This run uses the IHP SG13G2 PDK with a modified .lib file. The gates' delay, capacitance and power values were changed, so the results differ from those of the original IHP SG13G2. The other PDK files (.lef, .gds, wire RC) are unchanged.

## config.mk

```make
export PLATFORM = ihp-sg13g2
export DESIGN_NAME = ex_ctrl_flat
export DESIGN_NICKNAME = d
export VERILOG_FILES = /design/src/rtl/ex_pkg.sv /design/src/rtl/ex_if.sv /design/src/rtl/ccr_unit.sv /design/src/rtl/ex_ctrl.sv /design/src/flat_wrapper.sv
export SDC_FILE = /design/constraint.sdc
export NUM_CORES = 1
export LEC_CHECK = 0
export BUFFER_PORTS_ARGS = -buffer_cell sg13g2_buf_2
export CORE_UTILIZATION = 33
export CTS_BUF_LIST = sg13g2_buf_8 sg13g2_buf_16
export DETAILED_ROUTE_END_ITERATION = 16
export GPL_TIMING_DRIVEN = 0
export LIB_FILES = /design/modified/sg13g2_stdcell_typ_1p20V_25C.lib
export SLEW_MARGIN = 0
export SYNTH_ARGS = -nofsm -noshare
export SYNTH_HDL_FRONTEND = slang
export SYNTH_SLANG_ARGS = --single-unit
```

## constraint.sdc

```tcl
create_clock -name clk -period 0.9 [get_ports clk]
set_clock_uncertainty 0.15 [all_clocks]
set_input_delay 0 -clock clk [delete_from_list [all_inputs] [get_ports clk]]
set_output_delay 0 -clock clk [all_outputs]
set_load 0.01 [all_outputs]
```

## src/rtl/ex_pkg.sv

```systemverilog
// Shared encodings for the execute-stage controller: opcodes, ALU operations,
// CCR bit positions and the opcode decoder used by ex_ctrl.
package ex_pkg;

    localparam int DATA_W  = 16;
    localparam int OPC_W   = 5;
    localparam int REG_W   = 3;
    localparam int ALUOP_W = 3;
    localparam int CCR_W   = 3;

    localparam logic [OPC_W-1:0] OP_NOP  = 5'h00;
    localparam logic [OPC_W-1:0] OP_SETC = 5'h01;
    localparam logic [OPC_W-1:0] OP_CLRC = 5'h02;
    localparam logic [OPC_W-1:0] OP_NOT  = 5'h03;
    localparam logic [OPC_W-1:0] OP_ADD  = 5'h09;
    localparam logic [OPC_W-1:0] OP_LDM  = 5'h0C;
    localparam logic [OPC_W-1:0] OP_STD  = 5'h11;
    localparam logic [OPC_W-1:0] OP_RTI  = 5'h1B;

    localparam logic [ALUOP_W-1:0] ALU_NOP = 3'd0;
    localparam logic [ALUOP_W-1:0] ALU_LDM = 3'd1;
    localparam logic [ALUOP_W-1:0] ALU_STD = 3'd2;
    localparam logic [ALUOP_W-1:0] ALU_ADD = 3'd3;
    localparam logic [ALUOP_W-1:0] ALU_NOT = 3'd4;

    localparam int CCR_Z = 0;
    localparam int CCR_N = 1;
    localparam int CCR_C = 2;

    typedef enum logic [2:0] {
        UPD_NONE,
        UPD_ADD,
        UPD_NOT,
        UPD_SETC,
        UPD_CLRC,
        UPD_RTI
    } ccr_upd_e;

    typedef struct packed {
        logic [ALUOP_W-1:0] alu_op;
        ccr_upd_e           upd;
        logic               wb;
        logic               mem_wr;
    } dec_t;

    // Unknown opcodes fall through to the NOP decode.
    function automatic dec_t decode(input logic [OPC_W-1:0] opc);
        dec_t d;
        d = '{ALU_NOP, UPD_NONE, 1'b0, 1'b0};
        case (opc)
            OP_SETC: d.upd = UPD_SETC;
            OP_CLRC: d.upd = UPD_CLRC;
            OP_RTI:  d.upd = UPD_RTI;
            OP_NOT:  d = '{ALU_NOT, UPD_NOT, 1'b1, 1'b0};
            OP_ADD:  d = '{ALU_ADD, UPD_ADD, 1'b1, 1'b0};
            OP_LDM:  d = '{ALU_LDM, UPD_NONE, 1'b1, 1'b0};
            OP_STD:  d = '{ALU_STD, UPD_NONE, 1'b0, 1'b1};
            default: d = '{ALU_NOP, UPD_NONE, 1'b0, 1'b0};
        endcase
        return d;
    endfunction

endpackage

```

## src/rtl/ex_if.sv

```systemverilog
// Bundle of decode, ALU, memory-stage and interrupt signals around ex_ctrl.
// slave = the controller's view, master = the surrounding pipeline's view.
interface ex_if;
    import ex_pkg::*;

    // Handshakes: a transfer happens on a rising edge where valid && ready.
    // valid must not depend on ready; the payload is held while valid && !ready.
    logic                 in_valid;
    logic                 in_ready;
    logic [OPC_W-1:0]     in_opcode;
    logic [DATA_W-1:0]    in_rs;
    logic [DATA_W-1:0]    in_rd;
    logic [DATA_W-1:0]    in_imm;
    logic [REG_W-1:0]     in_dst;

    logic [ALUOP_W-1:0]   alu_op;
    logic [DATA_W-1:0]    alu_rs;
    logic [DATA_W-1:0]    alu_rd;
    logic [DATA_W-1:0]    alu_imm;
    logic [DATA_W-1:0]    alu_out;
    logic [CCR_W-1:0]     alu_ccr;

    logic                 out_valid;
    logic                 out_ready;
    logic [DATA_W-1:0]    out_data;
    logic [REG_W-1:0]     out_dst;
    logic                 out_wb;
    logic                 out_mem_wr;

    logic [CCR_W-1:0]     ccr;
    logic                 int_save;
    logic                 flush;

    modport slave (
        input  in_valid, in_opcode, in_rs, in_rd, in_imm, in_dst,
        output in_ready,
        output alu_op, alu_rs, alu_rd, alu_imm,
        input  alu_out, alu_ccr,
        output out_valid, out_data, out_dst, out_wb, out_mem_wr,
        input  out_ready,
        output ccr,
        input  int_save, flush
    );

    modport master (
        output in_valid, in_opcode, in_rs, in_rd, in_imm, in_dst,
        input  in_ready,
        input  alu_op, alu_rs, alu_rd, alu_imm,
        output alu_out, alu_ccr,
        input  out_valid, out_data, out_dst, out_wb, out_mem_wr,
        output out_ready,
        input  ccr,
        output int_save, flush
    );

endinterface

```

## src/rtl/ccr_unit.sv

```systemverilog
// Architectural condition-code register and its interrupt shadow copy.
module ccr_unit
    import ex_pkg::*;
(
    input  logic             clk,
    input  logic             rst,
    input  logic             commit,
    input  ccr_upd_e         upd,
    input  logic [CCR_W-1:0] alu_ccr,
    input  logic             int_save,
    output logic [CCR_W-1:0] ccr
);

    logic [CCR_W-1:0] ccr_q;
    logic [CCR_W-1:0] shadow_q;
    logic [CCR_W-1:0] ccr_next;

    always_comb begin
        ccr_next = ccr_q;
        if (commit) begin
            case (upd)
                UPD_ADD: ccr_next = alu_ccr;
                UPD_NOT: begin
                    ccr_next[CCR_Z] = alu_ccr[CCR_Z];
                    ccr_next[CCR_N] = alu_ccr[CCR_N];
                end
                UPD_SETC: ccr_next[CCR_C] = 1'b1;
                UPD_CLRC: ccr_next[CCR_C] = 1'b0;
                UPD_RTI:  ccr_next = shadow_q;
                default:  ccr_next = ccr_q;
            endcase
        end
    end

    // The shadow captures the post-commit value, so a same-edge RTI is seen.
    always_ff @(posedge clk) begin
        if (rst) begin
            ccr_q    <= '0;
            shadow_q <= '0;
        end else begin
            ccr_q <= ccr_next;
            if (int_save) begin
                shadow_q <= ccr_next;
            end
        end
    end

    assign ccr = ccr_q;

endmodule

```

## src/rtl/ex_ctrl.sv

```systemverilog
// Execute-stage controller: EX slot feeding the ALU, OUT slot toward memory,
// opcode decode and CCR commit sequencing.
module ex_ctrl
    import ex_pkg::*;
(
    input logic clk,
    input logic rst,
    ex_if.slave bus
);

    logic                ex_valid;
    logic [OPC_W-1:0]    ex_opc;
    logic [DATA_W-1:0]   ex_rs;
    logic [DATA_W-1:0]   ex_rd;
    logic [DATA_W-1:0]   ex_imm;
    logic [REG_W-1:0]    ex_dst;
    dec_t                ex_dec;

    logic                out_valid_q;
    logic [DATA_W-1:0]   out_data_q;
    logic [REG_W-1:0]    out_dst_q;
    logic                out_wb_q;
    logic                out_mem_wr_q;

    logic                advance;
    logic                accept;
    logic                commit;

    assign ex_dec  = decode(ex_opc);
    assign advance = !out_valid_q || bus.out_ready;
    assign bus.in_ready = !ex_valid || advance;
    // Flush suppresses both the accept and the commit on its edge.
    assign accept  = bus.in_valid && bus.in_ready && !bus.flush;
    assign commit  = advance && ex_valid && !bus.flush;

    always_ff @(posedge clk) begin
        if (rst) begin
            ex_valid <= 1'b0;
            ex_opc   <= OP_NOP;
            ex_rs    <= '0;
            ex_rd    <= '0;
            ex_imm   <= '0;
            ex_dst   <= '0;
        end else if (bus.flush) begin
            ex_valid <= 1'b0;
        end else if (accept) begin
            ex_valid <= 1'b1;
            ex_opc   <= bus.in_opcode;
            ex_rs    <= bus.in_rs;
            ex_rd    <= bus.in_rd;
            ex_imm   <= bus.in_imm;
            ex_dst   <= bus.in_dst;
        end else if (commit) begin
            ex_valid <= 1'b0;
        end
    end

    always_ff @(posedge clk) begin
        if (rst) begin
            out_valid_q  <= 1'b0;
            out_data_q   <= '0;
            out_dst_q    <= '0;
            out_wb_q     <= 1'b0;
            out_mem_wr_q <= 1'b0;
        end else if (bus.flush) begin
            out_valid_q <= 1'b0;
        end else if (commit) begin
            out_valid_q  <= 1'b1;
            out_data_q   <= bus.alu_out;
            out_dst_q    <= ex_dst;
            out_wb_q     <= ex_dec.wb;
            out_mem_wr_q <= ex_dec.mem_wr;
        end else if (advance) begin
            out_valid_q <= 1'b0;
        end
    end

    ccr_unit u_ccr (
        .clk      (clk),
        .rst      (rst),
        .commit   (commit),
        .upd      (ex_dec.upd),
        .alu_ccr  (bus.alu_ccr),
        .int_save (bus.int_save),
        .ccr      (bus.ccr)
    );

    assign bus.alu_op     = ex_dec.alu_op;
    assign bus.alu_rs     = ex_rs;
    assign bus.alu_rd     = ex_rd;
    assign bus.alu_imm    = ex_imm;
    assign bus.out_valid  = out_valid_q;
    assign bus.out_data   = out_data_q;
    assign bus.out_dst    = out_dst_q;
    assign bus.out_wb     = out_wb_q;
    assign bus.out_mem_wr = out_mem_wr_q;

endmodule

```

## src/flat_wrapper.sv

```systemverilog
// flat-port wrapper written by rule: the top's interface ports become plain ports
module ex_ctrl_flat import ex_pkg::*;
  (clk, rst, bus_in_valid, bus_in_opcode, bus_in_rs, bus_in_rd, bus_in_imm, bus_in_dst, bus_in_ready, bus_alu_op, bus_alu_rs, bus_alu_rd, bus_alu_imm, bus_alu_out, bus_alu_ccr, bus_out_valid, bus_out_data, bus_out_dst, bus_out_wb, bus_out_mem_wr, bus_out_ready, bus_ccr, bus_int_save, bus_flush);
  ex_if bus_i ();
  input logic clk;
  input logic rst;
  input wire logic [$bits(bus_i.in_valid)-1:0] bus_in_valid;
  input wire logic [$bits(bus_i.in_opcode)-1:0] bus_in_opcode;
  input wire logic [$bits(bus_i.in_rs)-1:0] bus_in_rs;
  input wire logic [$bits(bus_i.in_rd)-1:0] bus_in_rd;
  input wire logic [$bits(bus_i.in_imm)-1:0] bus_in_imm;
  input wire logic [$bits(bus_i.in_dst)-1:0] bus_in_dst;
  output wire logic [$bits(bus_i.in_ready)-1:0] bus_in_ready;
  output wire logic [$bits(bus_i.alu_op)-1:0] bus_alu_op;
  output wire logic [$bits(bus_i.alu_rs)-1:0] bus_alu_rs;
  output wire logic [$bits(bus_i.alu_rd)-1:0] bus_alu_rd;
  output wire logic [$bits(bus_i.alu_imm)-1:0] bus_alu_imm;
  input wire logic [$bits(bus_i.alu_out)-1:0] bus_alu_out;
  input wire logic [$bits(bus_i.alu_ccr)-1:0] bus_alu_ccr;
  output wire logic [$bits(bus_i.out_valid)-1:0] bus_out_valid;
  output wire logic [$bits(bus_i.out_data)-1:0] bus_out_data;
  output wire logic [$bits(bus_i.out_dst)-1:0] bus_out_dst;
  output wire logic [$bits(bus_i.out_wb)-1:0] bus_out_wb;
  output wire logic [$bits(bus_i.out_mem_wr)-1:0] bus_out_mem_wr;
  input wire logic [$bits(bus_i.out_ready)-1:0] bus_out_ready;
  output wire logic [$bits(bus_i.ccr)-1:0] bus_ccr;
  input wire logic [$bits(bus_i.int_save)-1:0] bus_int_save;
  input wire logic [$bits(bus_i.flush)-1:0] bus_flush;
  assign bus_i.in_valid = bus_in_valid;
  assign bus_i.in_opcode = bus_in_opcode;
  assign bus_i.in_rs = bus_in_rs;
  assign bus_i.in_rd = bus_in_rd;
  assign bus_i.in_imm = bus_in_imm;
  assign bus_i.in_dst = bus_in_dst;
  assign bus_in_ready = bus_i.in_ready;
  assign bus_alu_op = bus_i.alu_op;
  assign bus_alu_rs = bus_i.alu_rs;
  assign bus_alu_rd = bus_i.alu_rd;
  assign bus_alu_imm = bus_i.alu_imm;
  assign bus_i.alu_out = bus_alu_out;
  assign bus_i.alu_ccr = bus_alu_ccr;
  assign bus_out_valid = bus_i.out_valid;
  assign bus_out_data = bus_i.out_data;
  assign bus_out_dst = bus_i.out_dst;
  assign bus_out_wb = bus_i.out_wb;
  assign bus_out_mem_wr = bus_i.out_mem_wr;
  assign bus_i.out_ready = bus_out_ready;
  assign bus_ccr = bus_i.ccr;
  assign bus_i.int_save = bus_int_save;
  assign bus_i.flush = bus_flush;
  ex_ctrl u_core (.clk(clk), .rst(rst), .bus(bus_i));
endmodule
```

## ihp-sg13g2_excerpts/config.mk

```make
# Some lines of ihp-sg13g2/config.mk
# The design's config.mk overrides what is set with ?=.
export DONT_USE_CELLS += \
sg13g2_lgcp_1 \
sg13g2_sighold \
sg13g2_slgcp_1 \
sg13g2_dfrbp_2
export MIN_ROUTING_LAYER    ?= Metal2
export MAX_ROUTING_LAYER    ?= Metal5
```

## ihp-sg13g2_excerpts/tech.lef

```lef
# Some lines of ihp-sg13g2/lef/sg13g2_tech.lef
LAYER Metal2
  TYPE ROUTING ;
  DIRECTION VERTICAL ;
  PITCH 0.48 ;
  WIDTH 0.20 ;
END Metal2
LAYER Metal3
  TYPE ROUTING ;
  DIRECTION HORIZONTAL ;
  PITCH 0.42 ;
  WIDTH 0.20 ;
END Metal3
LAYER Metal4
  TYPE ROUTING ;
  DIRECTION VERTICAL ;
  PITCH 0.48 ;
  WIDTH 0.20 ;
END Metal4
LAYER Metal5
  TYPE ROUTING ;
  DIRECTION HORIZONTAL ;
  PITCH 0.42 ;
  WIDTH 0.20 ;
END Metal5
# Some lines of ihp-sg13g2/lef/sg13g2_stdcell.lef
SITE CoreSite
  CLASS CORE ;
  SIZE 0.48 BY 3.78 ;
END CoreSite
```

## ihp-sg13g2_excerpts/setRC.tcl

```tcl
# Some lines of ihp-sg13g2/setRC.tcl
# Resistance in kohm and capacitance in pF, per um of wire. Final timing uses extracted values instead.
set_layer_rc -layer Metal2 -resistance 2.53519E-03 -capacitance 1.69121E-04
set_layer_rc -layer Metal3 -resistance 1.54329E-03 -capacitance 1.82832E-04
set_layer_rc -layer Metal4 -resistance 6.31424E-04 -capacitance 1.66454E-04
set_layer_rc -layer Metal5 -resistance 6.84051E-04 -capacitance 8.57431E-05
set_wire_rc -signal -resistance 2.07259E-03 -capacitance 1.73072E-04
set_wire_rc -clock -resistance 2.48603E-03 -capacitance 1.44812E-04
```

## ihp-sg13g2_excerpts/modified/cells.lib

```liberty
/* modified .lib (not the original values) */
/* An excerpt, not the whole library; the values are the modified ones that the flow read. It holds,
   for a selection of cell families, the type with the most total area after synthesis of run 1.
   Some cells of the worst setup path after synthesis of run 1 are included. Delay tables are given
   for some arcs of that path, cut to the rows and columns near its slews and loads. Of an arc's
   conditions, only those that set its delay on the path are kept. The other tables are samples, cut
   to their first index points. Other cells, attributes and tables are omitted. */
/* /design/modified/sg13g2_stdcell_typ_1p20V_25C.lib (modified) */
library (sg13g2_stdcell_typ_1p20V_25C) {
  delay_model : table_lookup;
  capacitive_load_unit (1,pf);
  leakage_power_unit : "1pW";
  time_unit : "1ns";
  voltage_unit : "1V";
  nom_voltage : 1.2;
  power_lut_template (POWER_7x7ds1) {
    variable_1 : input_transition_time;
    variable_2 : total_output_net_capacitance;
  }
  lu_table_template (TIMING_DELAY_7x7ds1) {
    variable_1 : input_net_transition;
    variable_2 : total_output_net_capacitance;
  }
  power_lut_template (passive_POWER_7x1ds1) {
    variable_1 : input_transition_time;
  }
  cell (sg13g2_a21oi_1) {
    area : 9.072;
    cell_leakage_power : 133.938;
    pin (Y) {
      direction : "output";
      function : "!((A1*A2)+B1)";
      internal_power () {
        related_pin : "B1";
        rise_power (POWER_7x7ds1) {
          index_1 ("0.0186, 0.0966");
          index_2 ("0.001, 0.0234, 0.039");
          values ( \
            "0.00246935, 0.00296204, 0.00291659", \
            "0.0024039, 0.00268801, 0.0027409" \
          );
        }
      }
    }
    pin (A1) {
      direction : "input";
      capacitance : 0.00274267;
      rise_capacitance : 0.00271719;
      fall_capacitance : 0.00276815;
    }
    pin (A2) {
      direction : "input";
      capacitance : 0.00277504;
      rise_capacitance : 0.0028172;
      fall_capacitance : 0.00273288;
    }
    pin (B1) {
      direction : "input";
      capacitance : 0.00261924;
      rise_capacitance : 0.00268341;
      fall_capacitance : 0.00255509;
    }
  }
  cell (sg13g2_a21oi_2) {
    area : 14.5152;
    pin (Y) {
      direction : "output";
      function : "!((A1*A2)+B1)";
      timing () {
        related_pin : "A2";
        timing_sense : negative_unate;
        timing_type : combinational;
        cell_rise (TIMING_DELAY_7x7ds1) {
          index_1 ("0.0186, 0.0966");
          index_2 ("0.001, 0.0468");
          values ( \
            "0.0428361, 0.156007", \
            "0.0659808, 0.183839" \
          );
        }
      }
    }
    pin (A1) {
      direction : "input";
      capacitance : 0.00528987;
      rise_capacitance : 0.00523988;
      fall_capacitance : 0.00533984;
    }
    pin (A2) {
      direction : "input";
      capacitance : 0.00553305;
      rise_capacitance : 0.00561594;
      fall_capacitance : 0.00545017;
    }
    pin (B1) {
      direction : "input";
      capacitance : 0.0051325;
      rise_capacitance : 0.0052613;
      fall_capacitance : 0.00500369;
    }
  }
  cell (sg13g2_and4_1) {
    area : 14.5152;
    cell_leakage_power : 200.52;
    pin (X) {
      direction : "output";
      function : "(A*B*C*D)";
      timing () {
        related_pin : "A";
        timing_sense : positive_unate;
        timing_type : combinational;
        cell_rise (TIMING_DELAY_7x7ds1) {
          index_1 ("0.0186, 0.0966, 0.174");
          index_2 ("0.001, 0.0234, 0.039");
          values ( \
            "0.108094, 0.186817, 0.230107", \
            "0.136667, 0.216042, 0.259255", \
            "0.160004, 0.24025, 0.283751" \
          );
        }
      }
    }
    pin (A) {
      direction : "input";
      capacitance : 0.00215649;
      rise_capacitance : 0.00214432;
      fall_capacitance : 0.00216866;
    }
    pin (B) {
      direction : "input";
      capacitance : 0.00227117;
      rise_capacitance : 0.00230254;
      fall_capacitance : 0.00223979;
    }
    pin (C) {
      direction : "input";
      capacitance : 0.00226698;
      rise_capacitance : 0.00230682;
      fall_capacitance : 0.00222714;
    }
    pin (D) {
      direction : "input";
      capacitance : 0.00227423;
      rise_capacitance : 0.00232266;
      fall_capacitance : 0.00222579;
    }
  }
  cell (sg13g2_buf_1) {
    area : 7.2576;
    cell_leakage_power : 94.8726;
    pin (X) {
      direction : "output";
      function : "A";
    }
    pin (A) {
      direction : "input";
      capacitance : 0.00185598;
      rise_capacitance : 0.00188004;
      fall_capacitance : 0.00183192;
    }
  }
  cell (sg13g2_buf_8) {
    area : 23.5872;
    pin (X) {
      direction : "output";
      function : "A";
      timing () {
        related_pin : "A";
        timing_sense : positive_unate;
        timing_type : combinational;
        cell_fall (TIMING_DELAY_7x7ds1) {
          index_1 ("0.0186, 0.0966");
          index_2 ("0.001, 0.1872, 0.312");
          values ( \
            "0.0498022, 0.101581, 0.129799", \
            "0.0791564, 0.131891, 0.160156" \
          );
        }
      }
    }
    pin (A) {
      direction : "input";
      capacitance : 0.00702394;
      rise_capacitance : 0.00714126;
      fall_capacitance : 0.00690663;
    }
  }
  cell (sg13g2_dfrbpq_1) {
    area : 48.9888;
    cell_leakage_power : 500.306;
    pin (Q) {
      direction : "output";
      function : "IQ";
      timing () {
        related_pin : "CLK";
        timing_sense : non_unate;
        timing_type : rising_edge;
        cell_fall (TIMING_DELAY_7x7ds1) {
          index_1 ("0.0186, 0.0966, 0.174");
          index_2 ("0.001, 0.0234");
          values ( \
            "0.112628, 0.152656", \
            "0.140083, 0.180203", \
            "0.158539, 0.198638" \
          );
        }
      }
    }
    pin (CLK) {
      direction : "input";
      capacitance : 0.00224344;
      rise_capacitance : 0.00240517;
      fall_capacitance : 0.00205475;
      internal_power () {
        rise_power (passive_POWER_7x1ds1) {
          index_1 ("0.0186, 0.0966");
          values ( \
            "0.0106049, 0.0102341" \
          );
        }
      }
    }
    pin (D) {
      direction : "input";
      capacitance : 0.00114989;
      rise_capacitance : 0.00114172;
      fall_capacitance : 0.00115807;
    }
    pin (RESET_B) {
      direction : "input";
      capacitance : 0.00412019;
      rise_capacitance : 0.00412824;
      fall_capacitance : 0.00411349;
    }
    ff (IQ,IQN) {
      clear : "RESET_B'";
      clocked_on : "CLK";
      next_state : "D";
    }
  }
  cell (sg13g2_inv_1) {
    area : 5.4432;
    cell_leakage_power : 55.4428;
    pin (Y) {
      direction : "output";
      function : "!(A)";
      timing () {
        related_pin : "A";
        timing_sense : negative_unate;
        timing_type : combinational;
        cell_rise (TIMING_DELAY_7x7ds1) {
          index_1 ("0.0186, 0.0966");
          index_2 ("0.001, 0.0234, 0.039");
          values ( \
            "0.010488, 0.0432974, 0.0653499", \
            "0.020315, 0.0649633, 0.0878944" \
          );
        }
      }
    }
    pin (A) {
      direction : "input";
      capacitance : 0.00235131;
      rise_capacitance : 0.00239374;
      fall_capacitance : 0.00230888;
    }
  }
  cell (sg13g2_nand2_1) {
    area : 7.2576;
    cell_leakage_power : 79.6207;
    pin (Y) {
      direction : "output";
      function : "!(A*B)";
      timing () {
        related_pin : "A";
        timing_sense : negative_unate;
        timing_type : combinational;
        cell_rise (TIMING_DELAY_7x7ds1) {
          index_1 ("0.0186, 0.0966");
          index_2 ("0.001, 0.0234, 0.039");
          values ( \
            "0.0111318, 0.0425615, 0.063747", \
            "0.0214157, 0.0634614, 0.0854026" \
          );
        }
      }
      internal_power () {
        related_pin : "B";
        rise_power (POWER_7x7ds1) {
          index_1 ("0.0186, 0.0966, 0.174");
          index_2 ("0.001, 0.0234, 0.039");
          values ( \
            "0.00329922, 0.00354876, 0.00350701", \
            "0.0030412, 0.00331852, 0.00332731", \
            "0.00323797, 0.00321422, 0.00327698" \
          );
        }
      }
    }
    pin (A) {
      direction : "input";
      capacitance : 0.00256848;
      rise_capacitance : 0.0026056;
      fall_capacitance : 0.00253136;
    }
    pin (B) {
      direction : "input";
      capacitance : 0.00265053;
      rise_capacitance : 0.00275547;
      fall_capacitance : 0.00254558;
    }
  }
  cell (sg13g2_nor3_1) {
    area : 9.072;
    cell_leakage_power : 82.7232;
    pin (Y) {
      direction : "output";
      function : "!(A+B+C)";
    }
    pin (A) {
      direction : "input";
      capacitance : 0.00267977;
      rise_capacitance : 0.00264342;
      fall_capacitance : 0.00271612;
    }
    pin (B) {
      direction : "input";
      capacitance : 0.00268981;
      rise_capacitance : 0.00268126;
      fall_capacitance : 0.00269837;
    }
    pin (C) {
      direction : "input";
      capacitance : 0.0025799;
      rise_capacitance : 0.0026488;
      fall_capacitance : 0.00251099;
    }
  }
  cell (sg13g2_nor4_1) {
    area : 10.8864;
    pin (Y) {
      direction : "output";
      function : "!(A+B+C+D)";
      timing () {
        related_pin : "D";
        timing_sense : negative_unate;
        timing_type : combinational;
        cell_rise (TIMING_DELAY_7x7ds1) {
          index_1 ("0.0186, 0.0966");
          index_2 ("0.001, 0.0234");
          values ( \
            "0.0498977, 0.238479", \
            "0.0670183, 0.256312" \
          );
        }
      }
    }
    pin (A) {
      direction : "input";
      capacitance : 0.00265821;
      rise_capacitance : 0.00262764;
      fall_capacitance : 0.00268877;
    }
    pin (B) {
      direction : "input";
      capacitance : 0.00267267;
      rise_capacitance : 0.00266454;
      fall_capacitance : 0.00268079;
    }
    pin (C) {
      direction : "input";
      capacitance : 0.00264537;
      rise_capacitance : 0.00265769;
      fall_capacitance : 0.00263305;
    }
    pin (D) {
      direction : "input";
      capacitance : 0.00252101;
      rise_capacitance : 0.00260277;
      fall_capacitance : 0.00243925;
    }
  }
  cell (sg13g2_o21ai_1) {
    area : 9.072;
    cell_leakage_power : 115.242;
    pin (Y) {
      direction : "output";
      function : "!((A1+A2)*B1)";
      timing () {
        related_pin : "A1";
        timing_sense : negative_unate;
        timing_type : combinational;
        cell_rise (TIMING_DELAY_7x7ds1) {
          index_1 ("0.0186, 0.0966, 0.174");
          index_2 ("0.001, 0.0234");
          values ( \
            "0.0380997, 0.127467", \
            "0.0543485, 0.145938", \
            "0.0649139, 0.161746" \
          );
        }
      }
    }
    pin (A1) {
      direction : "input";
      capacitance : 0.00333783;
      rise_capacitance : 0.00342954;
      fall_capacitance : 0.00324613;
    }
    pin (A2) {
      direction : "input";
      capacitance : 0.00330719;
      rise_capacitance : 0.00349226;
      fall_capacitance : 0.00312212;
    }
    pin (B1) {
      direction : "input";
      capacitance : 0.00317753;
      rise_capacitance : 0.00326662;
      fall_capacitance : 0.00308844;
    }
  }
  cell (sg13g2_or4_1) {
    area : 14.5152;
    cell_leakage_power : 106.734;
    pin (X) {
      direction : "output";
      function : "(A+B+C+D)";
      timing () {
        related_pin : "A";
        timing_sense : positive_unate;
        timing_type : combinational;
        cell_rise (TIMING_DELAY_7x7ds1) {
          index_1 ("0.0186, 0.0966");
          index_2 ("0.001, 0.0234, 0.039");
          values ( \
            "0.0493115, 0.100149, 0.132404", \
            "0.0807599, 0.131486, 0.163752" \
          );
        }
      }
    }
    pin (A) {
      direction : "input";
      capacitance : 0.00230319;
      rise_capacitance : 0.00231491;
      fall_capacitance : 0.00229147;
    }
    pin (B) {
      direction : "input";
      capacitance : 0.00222246;
      rise_capacitance : 0.0022537;
      fall_capacitance : 0.00219123;
    }
    pin (C) {
      direction : "input";
      capacitance : 0.00219331;
      rise_capacitance : 0.00223868;
      fall_capacitance : 0.00214794;
    }
    pin (D) {
      direction : "input";
      capacitance : 0.00212024;
      rise_capacitance : 0.00221305;
      fall_capacitance : 0.00202743;
    }
  }
  cell (sg13g2_tiehi) {
    area : 7.2576;
    cell_leakage_power : 72.5826;
    pin (L_HI) {
      direction : "output";
      function : "1";
    }
  }
  cell (sg13g2_xnor2_1) {
    area : 14.5152;
    cell_leakage_power : 227.877;
    pin (Y) {
      direction : "output";
      function : "!(A^B)";
      timing () {
        related_pin : "A";
        timing_sense : positive_unate;
        timing_type : combinational;
        when : "B";
        cell_fall (TIMING_DELAY_7x7ds1) {
          index_1 ("0.0186, 0.0966, 0.174");
          index_2 ("0.001, 0.0234");
          values ( \
            "0.0633618, 0.149475", \
            "0.0949933, 0.181288", \
            "0.115855, 0.202575" \
          );
        }
      }
    }
    pin (A) {
      direction : "input";
      capacitance : 0.00489096;
      rise_capacitance : 0.00491983;
      fall_capacitance : 0.00486208;
    }
    pin (B) {
      direction : "input";
      capacitance : 0.00442683;
      rise_capacitance : 0.00444536;
      fall_capacitance : 0.0044083;
    }
  }
}
```

Results with the modified .lib:
Use of the excerpt's cells after synthesis of run 1
Cells by type: dfrbpq_1 (count 85, area 4164.0 µm²); nand2_1 (count 151, area 1095.9 µm²); a21oi_1 (count 77, area 698.5 µm²); buf_1 (count 17, area 123.4 µm²); nor3_1 (count 7, area 63.5 µm²); o21ai_1 (count 7, area 63.5 µm²); buf_8 (count 2, area 47.2 µm²); nor4_1 (count 4, area 43.5 µm²); inv_1 (count 6, area 32.7 µm²); a21oi_2 (count 2, area 29.0 µm²); xnor2_1 (count 2, area 29.0 µm²); and4_1 (count 1, area 14.5 µm²); or4_1 (count 1, area 14.5 µm²); tiehi (count 1, area 7.3 µm²); types not in the excerpt (12) (count 42, area 406.3 µm²); total (count 405, area 6832.9 µm²).

Cell delays on the worst setup path before layout of run 1
OpenSTA, ideal clock, no wires.

Path kind: flip-flop to flip-flop. Launch clock arrival: 0.0000 ns.

Arcs: dfrbpq_1 (arc CLK -> Q, edges rise -> fall, input transition 0.0000 ns, load 0.0069 pF, cell delay 0.1166 ns, arrival at the output 0.1166 ns); buf_8 (arc A -> X, edges fall -> fall, input transition 0.0229 ns, load 0.0230 pF, cell delay 0.0576 ns, arrival at the output 0.1742 ns); xnor2_1 (arc A -> Y, edges fall -> fall, input transition 0.0192 ns, load 0.0074 pF, cell delay 0.0882 ns, arrival at the output 0.2624 ns); nor4_1 (arc D -> Y, edges fall -> rise, input transition 0.0571 ns, load 0.0024 pF, cell delay 0.0706 ns, arrival at the output 0.3330 ns); a21o_1 (arc B1 -> X, edges rise -> rise, input transition 0.0756 ns, load 0.0029 pF, cell delay 0.0701 ns, arrival at the output 0.4030 ns); a22oi_1 (arc A2 -> Y, edges rise -> fall, input transition 0.0239 ns, load 0.0080 pF, cell delay 0.0674 ns, arrival at the output 0.4704 ns); a21oi_2 (arc A2 -> Y, edges fall -> rise, input transition 0.0650 ns, load 0.0011 pF, cell delay 0.0570 ns, arrival at the output 0.5274 ns).

Data arrival time: 0.5274 ns. Required time: 0.6633 ns. Setup slack: 0.1360 ns.

Results with the modified .lib:
==> results of run 1 <==
[layout make-up]
class | count | area (um2) | area share (%)
clock inverters | 11 | 59.9 | 0.513
inverters | 6 | 34.5 | 0.296
flip-flops and latches | 85 | 4170 | 35.8
repair buffers | 277 | 3270 | 28.0
multi-input cells | 281 | 2400 | 20.5
plain buffers | 30 | 365 | 3.13
clock buffers | 17 | 749 | 6.42
tie cells | 85 | 617 | 5.29
[timing repair]
item / 4_1_cts / 5_1_grt
endpoints found under the setup margin: 52 / 56
endpoints found under the hold margin: 83 / 0
gates resized for setup: 30 / 36
setup buffers: 7 / 2
hold buffers: 84 / 0
pin swaps: 3 / 6
[cell families (layout without fill, tap and decap cells)]
family	count (synthesis)	count (layout)	share of synthesized area (%)
DFF	85	85	60.9
AOI/OAI and AO/OA	91	91	12.4
buffers and inverters	38	341	4.78
xor gates and xnor gates	3	3	0.637
and+or+nand+nor	187	187	21.1
other	1	85	0.106
[flip-flops by register name (all words and copies together), names as in the netlist]
name,count
u_core.ex_dst,3
u_core.bus.out_dst,3
u_core.bus.alu_rs,16
u_core.bus.alu_imm,16
u_core.ex_valid,1
u_core.u_ccr.ccr,3
u_core.bus.out_wb,1
u_core.bus.out_valid,1
u_core.bus.alu_rd,16
u_core.bus.out_data,16
u_core.u_ccr.shadow_q,3
u_core.ex_opc,5
u_core.bus.out_mem_wr,1
[routing by layer]
metal   GRT usage [%]  routed length, um  up-vias
Metal5              0                 12        -
Metal4              0                507        2
Metal3           11.3               7430       98
Metal2           21.1              10500     1736
Metal1              -                  -     2080
[path summary, 6_finish.rpt]
| kind | cells after the start | slack [ns] | end |
|---|---|---|---|
| min reg2reg | 2 | 0.05 | u_core.bus.alu_rd[8] |
| max | 6 | 0.03 | u_core.u_ccr.shadow_q[1] |
| min | 5 | 0.04 | u_core.bus.alu_rd[0] |
| max reg2reg | 6 | 0.03 | u_core.u_ccr.shadow_q[1] |
[through the flow]
stage,instance area (um2),hold WS (ns)
2_1_floorplan,7440,-0.109
3_3_place_gp,8860,-0.0459
3_5_place_dp,9060,-0.0413
4_1_cts,11400,0.0265
5_1_grt,11700,0.0375
6_report,11700,0.0383
[critical path: stages (launching register included)]
cell and delay [ns]:
dfrbpq_1 0.13, buf_8 0.06, xnor2_1 0.12, nor3_1 0.10
o21ai_1 0.06, a22oi_1 0.11, a21oi_2 0.06
[cells in the final DEF, fill, tap and decap left out, types with 2 or more instances in the layout]
master	count
inv_1	16
a21o_1	2
a21oi_1	75
dfrbpq_1	80
nor2b_1	2
nand2b_1	3
dfrbpq_2	5
nand4_1	4
buf_2	170
nand3_1	2
dlygate4sd3_1	84
nor2b_2	3
buf_8	19
tiehi	85
buf_1	29
nand2_1	150
o21ai_1	7
a21oi_2	4
buf_16	16
a22oi_1	3
nor3_1	7
xnor2_1	2
buf_4	6
nor4_2	3
nor2_1	6
[where the power goes]
part	internal, mW	switching [mW]
sequential	5.09	0.0424
combinational	0.717	0.339
clock	3.83	1.07
[synthesized netlist by cell type, drive strengths merged]
cell	count	area share (%)
a21o	2	0.37
a21oi	79	11
a22oi	3	0.48
and2	1	0.13
and4	1	0.21
buf	32	4.3
dfrbpq	85	61
inv	6	0.48
nand2	151	16
nand2b	4	0.53
nand3	2	0.27
nand4	4	0.64
nor2	7	0.74
nor2b	5	0.77
nor3	7	0.93
nor4	4	0.64
o21ai	7	0.93
or4	1	0.21
tiehi	1	0.11
xnor2	2	0.42
xor2	1	0.21
==> results_dict.tcl, run 1 <==
set metrics [dict create \
    setup_tns_ns 0 \
    syn_inst 405 \
    rsz0062_at_grt "true" \
    failed_checks "max-fanout violations" \
    first_pass_iters 4 \
    die_y_um 179 \
    fin_util_pct 58.1 \
    peakVddDrop_uv 13200 \
    clock_path_buffers 2 \
    tritoncts "built" \
    wl_um 18400 \
    worst_slew_margin_rel_pct 94.1 \
    insertion_delay_ns 0.20 \
    drtAntennaViolNets 0 \
    ys_seq_area_share_pct 60.9 \
    num_rows 37 \
    antenna_found_initial 0 \
    fin_crit_sh_pct 97.1 \
    min_path_type "input pin to flip-flop" \
    drc 0 \
    post_synth.cell_area_avg_um2 16.9 \
    fillers 1064 \
    detailed_place_hpwl_um 13500 \
    place_inst 673 \
    drv_fanout 1 \
    synth_cell_types 26 \
    n_tap_cell 0 \
    design.core.area_um2 20100 \
    overflow 0 \
    p_leak_nw 723 \
    worst_slew_pin_slew_ns 0.147 \
    antenna_cells 0 \
    die_area_um2 32000 \
    worstPathMaxFanout 8 \
    wl_per_cell_um 23.3 \
    final_nets 864 \
    fin_ws_ns 0.0259 \
    area_delta_synth_final_pct 70.7 \
    grt.total_usage_pct 7.83 \
    end_kind "flip-flop" \
    drive_gt1_share_pct 29.0 \
    path_class "flip-flop to flip-flop" \
    layoutNonFillerInstCount 792 \
    worstSetupStartpoint "u_core.ex_opc[1]" \
    cts_htree_levels 4 \
    finalHoldViolCount 0 \
    start_util_pct 34.0 \
    cts.sinks 85 \
    period_minus_slack_ns 0.874 \
    io-pin-count 158 \
    drt_iter0_markers 174 \
    cap_violations 0 \
    ys_seq_elements 85 \
    startpoint_type "flip-flop" \
    cts_buffers 17 \
    worstHoldStart "rst" \
    fmax_mhz 1140 \
    setup_viol 0 \
    crit_arrival_ns 0.84 \
    gp_congestion 0.545 \
    critPathRequiredTime_ns 0.87 \
    report.final.slew_viol_count 0 \
    power_mw 11.1 \
    num_vias 3916 \
    grt_pass1_wl_um 27900 \
    pre_cts_ws_ns -0.195 \
    io_buffers 156 \
    clk_pin_slew_worst_paths_ns 0.02 \
    pwr_density_cell_nw_per_um2 951 \
    avgViaCountPerCell 4.94 \
    root_buffer "buf_8" \
    run_status "complete, but fails checks" \
    netlist_area_um2 6830 \
    grt_max_degree 17 \
    rr_startpoint "u_core.ex_opc[1]" \
    ys_warn_count 1 \
    grt_pass1_vias 4065 \
    die_w_um 179 \
]
No activity file was read; power rests on OpenSTA's default activity.
==> inputs of run 2 (changes only) <==
- SETUP_SLACK_MARGIN: default -> 0.3
Results with the modified .lib:
==> run 2 against run 1 <==
  * The run ends with negative hold slack, max-fanout violations, negative setup slack unresolved
  * Sequential cell count is the same
  * Global-route usage grew 0.84 points
  * Worst setup slack lost 0.046 ns
  * Routed wire length up 17%
  * Die area stayed put
  * Critical path depth rose by 4
  * Register-to-register slack got worse by 0.04 ns
  * Power up 5.3%
  * Non-clock buffer count up 42
  * Cell count increased by 5.8%
  * Highest routed layer is now Metal4
==> results_dict.tcl, run 2 (synthesized netlist as in run 1, its figures left out) <==
set metrics [dict create \
    run_status "complete, but fails checks" \
    failed_checks "negative hold slack, max-fanout violations, negative setup slack" \
    end_kind "flip-flop" \
    root_buffer "buf_8" \
    drive_gt1_share_pct 53.1 \
    grt_pass1_wl_um 30900 \
    place_inst 673 \
    avgViaCountPerCell 4.94 \
    p_leak_nw 603 \
    final_common_cell "buf_2" \
    area_delta_synth_final_pct 106 \
    grt.total_usage_pct 8.67 \
    startpoint_type "input pin" \
    start_util_pct 34.0 \
    period_minus_slack_ns 0.920 \
    cp_top_family "buffers and inverters" \
    wl_per_cell_um 25.8 \
    report.final.slew_viol_count 0 \
    critPathRequiredTime_ns 0.86 \
    die_w_um 179 \
    wl_um 21600 \
    gp_congestion 0.563 \
    setup_tns_ns -0.216 \
    max_stage_delay_ns 0.35 \
    final_cell_mix "buf_2, nand2_2, tiehi" \
    crit_path_top_delay_cell "dlygate4sd3_1" \
    drtAntennaViolNets 0 \
    tritoncts "built" \
    antenna_found_initial 0 \
    fin_util_pct 70.1 \
    fmax_mhz 1090 \
    clk_pin_slew_worst_paths_ns 0.02 \
    finalHoldViolCount 18 \
    detailed_place_hpwl_um 13800 \
    cts_htree_levels 4 \
    die_y_um 179 \
    final_nets 906 \
    timing.hold.ws_ns -0.143 \
    worst_slew_margin_rel_pct 92.0 \
    io_buffers 156 \
    first_pass_iters 4 \
    rsz0062_at_grt "true" \
    io-pin-count 158 \
    fin_crit_sh_pct 102 \
    drv_fanout 1 \
    drt_iter0_markers 191 \
    path_buf_inv 6 \
    drc 0 \
    crit_arrival_ns 0.88 \
    layoutNonFillerInstCount 838 \
    overflow 0 \
    worst_slew_pin_slew_ns 0.202 \
    min_path_type "input pin to flip-flop" \
    clock_path_buffers 2 \
    n_tap_cell 0 \
    grt_max_degree 17 \
    crit_chain "buf_2, dlygate4sd3_1, nand2b_1, a21oi_2, buf_8, buf_16, buf_16, buf_16, nand2_2, a21oi_2" \
    worstPathMaxFanout 8 \
    peakVddDrop_uv 13500 \
    die_area_um2 32000 \
    design.core.area_um2 20100 \
    cap_violations 0 \
    power_mw 11.7 \
    cts.sinks 85 \
    crit_top_cell "buf_16" \
    antenna_cells 0 \
    fin_ws_ns -0.0197 \
    grt_pass1_vias 4294 \
    setup_viol 26 \
    insertion_delay_ns 0.21 \
    path_class "input pin to flip-flop" \
    cts_buffers 17 \
    pwr_density_cell_nw_per_um2 830 \
    num_vias 4141 \
    num_rows 37 \
]
==> run 2: stage by stage <==
step	worst slack, ns	instance area (um2)
floorplan	0.141	7500
global placement	0.0852	8910
detailed placement	-0.225	9120
CTS	0.0122	13300
global route	-0.0566	14100
finish	-0.0197	14100
==> run 2: report_power, final <==
group	internal, mW	total (mW)	switching (mW)
sequential	5.09	5.14	0.0487
clock	3.86	4.97	1.11
combinational	1.09	1.56	0.467
==> run 2: area by class of cell <==
| cell class | instances | area [um2] |
|---|---|---|
| fillers | 830 | 6000 |
| clock inverters | 15 | 81.6 |
| tie cells | 85 | 617 |
| inverters | 6 | 45.4 |
| plain buffers | 32 | 748 |
| repair buffers | 317 | 4480 |
| flip-flops and latches | 85 | 4190 |
| clock buffers | 17 | 749 |
| multi-input cells | 281 | 3160 |
==> run 2: what timing repair did <==
action | 4_1_cts | 5_1_grt
hold buffers | 76 | 1
hold endpoints to repair | 85 | 17
gates resized for setup | 257 | 93
setup buffers | 39 | 18
endpoints found under the setup margin | 88 | 98
pin swaps | 103 | 64
==> run 2: worst reg2reg max path, stage by stage, from the launching register on <==
cell      delay [ns]
dfrbpq_2        0.14
nand2b_1        0.04
buf_2           0.07
buf_8           0.06
buf_8           0.05
nor2_2          0.05
a21o_1          0.10
a22oi_1         0.09
a21oi_2         0.07
==> run 2: path summary, 6_finish.rpt <==
path                                        startpoint                        to  slack (ns)  cells after the start
worst max register to register        u_core.ex_opc[2]  u_core.u_ccr.shadow_q[1]       -0.01                      8
worst max-delay path                         bus_flush      u_core.bus.alu_rs[6]       -0.02                     10
worst min register to register  u_core.bus.out_data[8]    u_core.bus.out_data[8]        0.05                      2
worst min-delay path                     bus_out_ready      u_core.bus.out_valid       -0.14                      5
==> run 2: per-layer routing <==
| metal | track usage (%) | wire length [um] | vias to the layer above | part of all wire (%) |
|---|---|---|---|---|
| Metal1 | - | - | 2174 | - |
| Metal2 | 24.0 | 12800 | 1875 | 59 |
| Metal3 | 12.0 | 8130 | 92 | 38 |
| Metal4 | 0.0141 | 645 | 0 | 3.0 |
| Metal5 | 0 | 0 | - | 0 |
==> inputs of run 3 (changes only) <==
- SYNTH_HIERARCHICAL: default -> 1
Results with the modified .lib:
==> run 3 against run 2 <==
  * The run still ends with negative hold slack, max-fanout violations, negative setup slack unresolved
  * Cell count up 0.36%
  * Register-to-register slack worse by 0.11 ns
  * Count of clock-buffer cells in the layout unchanged
  * Routed wire length down 5.2%
==> results_dict.tcl, run 3 <==
set metrics [dict create \
    n_tap_cell 0 \
    cts.sinks 85 \
    worstHoldStart "rst" \
    setup_tns_ns -3.47 \
    pwr_density_cell_nw_per_um2 837 \
    die_w_um 184 \
    area_delta_synth_final_pct 88.6 \
    post_synth.cell_area_avg_um2 17.9 \
    first_pass_iters 4 \
    worstPathMaxFanout 3 \
    clk_pin_slew_worst_paths_ns 0.02 \
    worst_slew_margin_rel_pct 91.6 \
    die_area_um2 33800 \
    critPathRequiredTime_ns 0.87 \
    crit_arrival_ns 0.99 \
    grt-busiest-layer "Metal2" \
    peakVddDrop_uv 13500 \
    num_vias 4039 \
    insertion_delay_ns 0.20 \
    hold_buffers 76 \
    die_y_um 184 \
    layoutNonFillerInstCount 841 \
    overflow 0 \
    root_buffer "buf_8" \
    metal3_usage_pct 12.0 \
    fmax_mhz 981 \
    cap_violations 0 \
    drc 0 \
    syn_inst 407 \
    p_leak_nw 708 \
    grt_use_metal2_pct 21.4 \
    final_cell_mix "buf_2, tiehi, dfrbpq_1" \
    finalHoldViolCount 20 \
    rr_endpoint "u_core/u_ccr/ccr[1]" \
    antenna_found_initial 0 \
    run_status "complete, but fails checks" \
    synthTopCellsByCount "nand2_1, dfrbpq_1, a21oi_1, a21oi_2, nand2_2" \
    worst_slew_pin_slew_ns 0.211 \
    final_nets 913 \
    drtAntennaViolNets 0 \
    rr_startpoint "u_core/ex_valid" \
    cts_htree_levels 4 \
    clock_path_buffers 2 \
    grt.total_usage_pct 8.15 \
    netlist_area_um2 7300 \
    rsz0062_at_grt "true" \
    gp_congestion 0.549 \
    metal4_usage_pct 0.226 \
    path_class "flip-flop to flip-flop" \
    final_common_cell "buf_2" \
    synth.most_common_cell "nand2_1" \
    drive_gt1_share_pct 48.9 \
    timing.hold.ws_ns -0.248 \
    detailed_place_hpwl_um 14000 \
    ys_seq_elements 85 \
    failed_checks "negative hold slack, max-fanout violations, negative setup slack" \
    period_minus_slack_ns 1.02 \
    setup_viol 71 \
    wl_um 20500 \
    synth_top_area_cell "dfrbpq_1" \
    synthTopCellsByArea "dfrbpq_1, nand2_1, a21oi_1, a21oi_2, nand2_2" \
    synth_ff_type "dfrbpq_1" \
    avgViaCountPerCell 4.80 \
    grt_pass1_wl_um 30600 \
    post_dp_cell_area_um2 9730 \
    reg2reg_depth 11 \
    ys_warn_count 5 \
    fin_area_um2 13800 \
    tritoncts "built" \
    design.core.area_um2 21300 \
    cts_buffers 17 \
    wl_per_cell_um 24.3 \
    min_to "u_core/u_ccr/ccr[1]" \
    ys_seq_area_share_pct 57.0 \
    hold_depth 2 \
    synth_cell_types 30 \
    end_kind "flip-flop" \
    grt_max_degree 17 \
    startpoint_type "flip-flop" \
    drt_iter0_markers 162 \
    reg2reg_slack_ns -0.12 \
    fin_crit_sh_pct 113 \
    report.final.slew_viol_count 0 \
    place_inst 672 \
    drv_fanout 1 \
    start_util_pct 34.3 \
    num_rows 38 \
    io-pin-count 158 \
    grt_pass1_vias 4379 \
    antenna_cells 0 \
    synth_top_area_share_pct 57.0 \
    io_buffers 157 \
    min_path_type "input pin to flip-flop" \
    fin_ws_ns -0.120 \
]
[run 3: cell count changes after synthesis, moves of 4 or more]
cell,before,now
nor4_1,4,0
a21oi_1,77,52
nand2_1,151,122
buf_16,0,4
nand2_2,0,30
buf_1,17,12
and2_1,1,6
a21oi_2,2,30
[run 3: how the worst max path moves through the flow]
stage                     slack [ns]                  from  cells past startpoint                       end
after global routing           -0.18       u_core/ex_valid                     10  u_core/u_ccr/shadow_q[1]
after CTS                      -0.16  u_core/bus.out_valid                     11       u_core/u_ccr/ccr[1]
after global placement         -0.12       u_core/ex_valid                      8  u_core/u_ccr/shadow_q[1]
final                          -0.12       u_core/ex_valid                     11       u_core/u_ccr/ccr[1]
after detailed placement       -0.46       u_core/ex_valid                     10  u_core/u_ccr/shadow_q[1]
after floorplan                0.002      u_core/ex_opc[4]                      7  u_core/u_ccr/shadow_q[0]
[run 3: layer usage]
| layer | part of all wire [%] | wire, um | vias up |
|---|---|---|---|
| Metal5 | 0.0098 | 2 | - |
| Metal4 | 1.7 | 338 | 2 |
| Metal3 | 41 | 8350 | 39 |
| Metal2 | 58 | 11800 | 1814 |
| Metal1 | - | - | 2184 |
[run 3: cell type report]
| cell class | count | area [um2] |
|---|---|---|
| repair buffers | 323 | 4340 |
| multi-input cells | 286 | 3060 |
| clock inverters | 11 | 59.9 |
| clock buffers | 17 | 749 |
| tie cells | 85 | 617 |
| flip-flops and latches | 85 | 4170 |
| inverters | 3 | 18.1 |
| plain buffers | 31 | 749 |
| fillers | 999 | 7530 |
[run 3: per-stage QoR]
step / worst slack (ns) / power [mW] / util (%)
CTS: -0.163 / 11.5 / 62.7
finish: -0.120 / 11.5 / 64.6
global placement: -0.123 / 5.88 / 44.8
floorplan: 0.00192 / 5.55 / -
detailed placement: -0.457 / 5.93 / 45.7
global route: -0.176 / 11.8 / 64.6
[run 3: where the power goes]
group / internal, mW / switching [mW]
combinational: 1.04 / 0.441
sequential: 5.08 / 0.0430
clock: 3.83 / 1.08
[run 3: critical path, cell delays in order, from the launching register on]
cell and delay [ns]:
dfrbpq_2 0.13, nor2b_1 0.08, nand2b_2 0.03, inv_2 0.02
buf_8 0.05, buf_16 0.05, buf_16 0.05, nor2b_2 0.07
a22oi_1 0.06, a221oi_1 0.15, buf_1 0.08, nor2_1 0.02
[run 3: kinds of logic after synthesis]
kind of cell    Yosys count  share of synthesized area [%]
simple gates            192                           21.9
compound gates           92                           13.9
flops                    85                           57.0
buf+inv                  34                           6.58
xor+xnor                  2                          0.398
other cells               2                          0.199
[run 3: repair_timing]
| action | in CTS | in global routing |
|---|---|---|
| pin swaps | 22 | 43 |
| endpoints found under the setup margin | 88 | 91 |
| resized for setup | 160 | 43 |
| endpoints found under the hold margin | 82 | 20 |
| setup buffers | 43 | 22 |
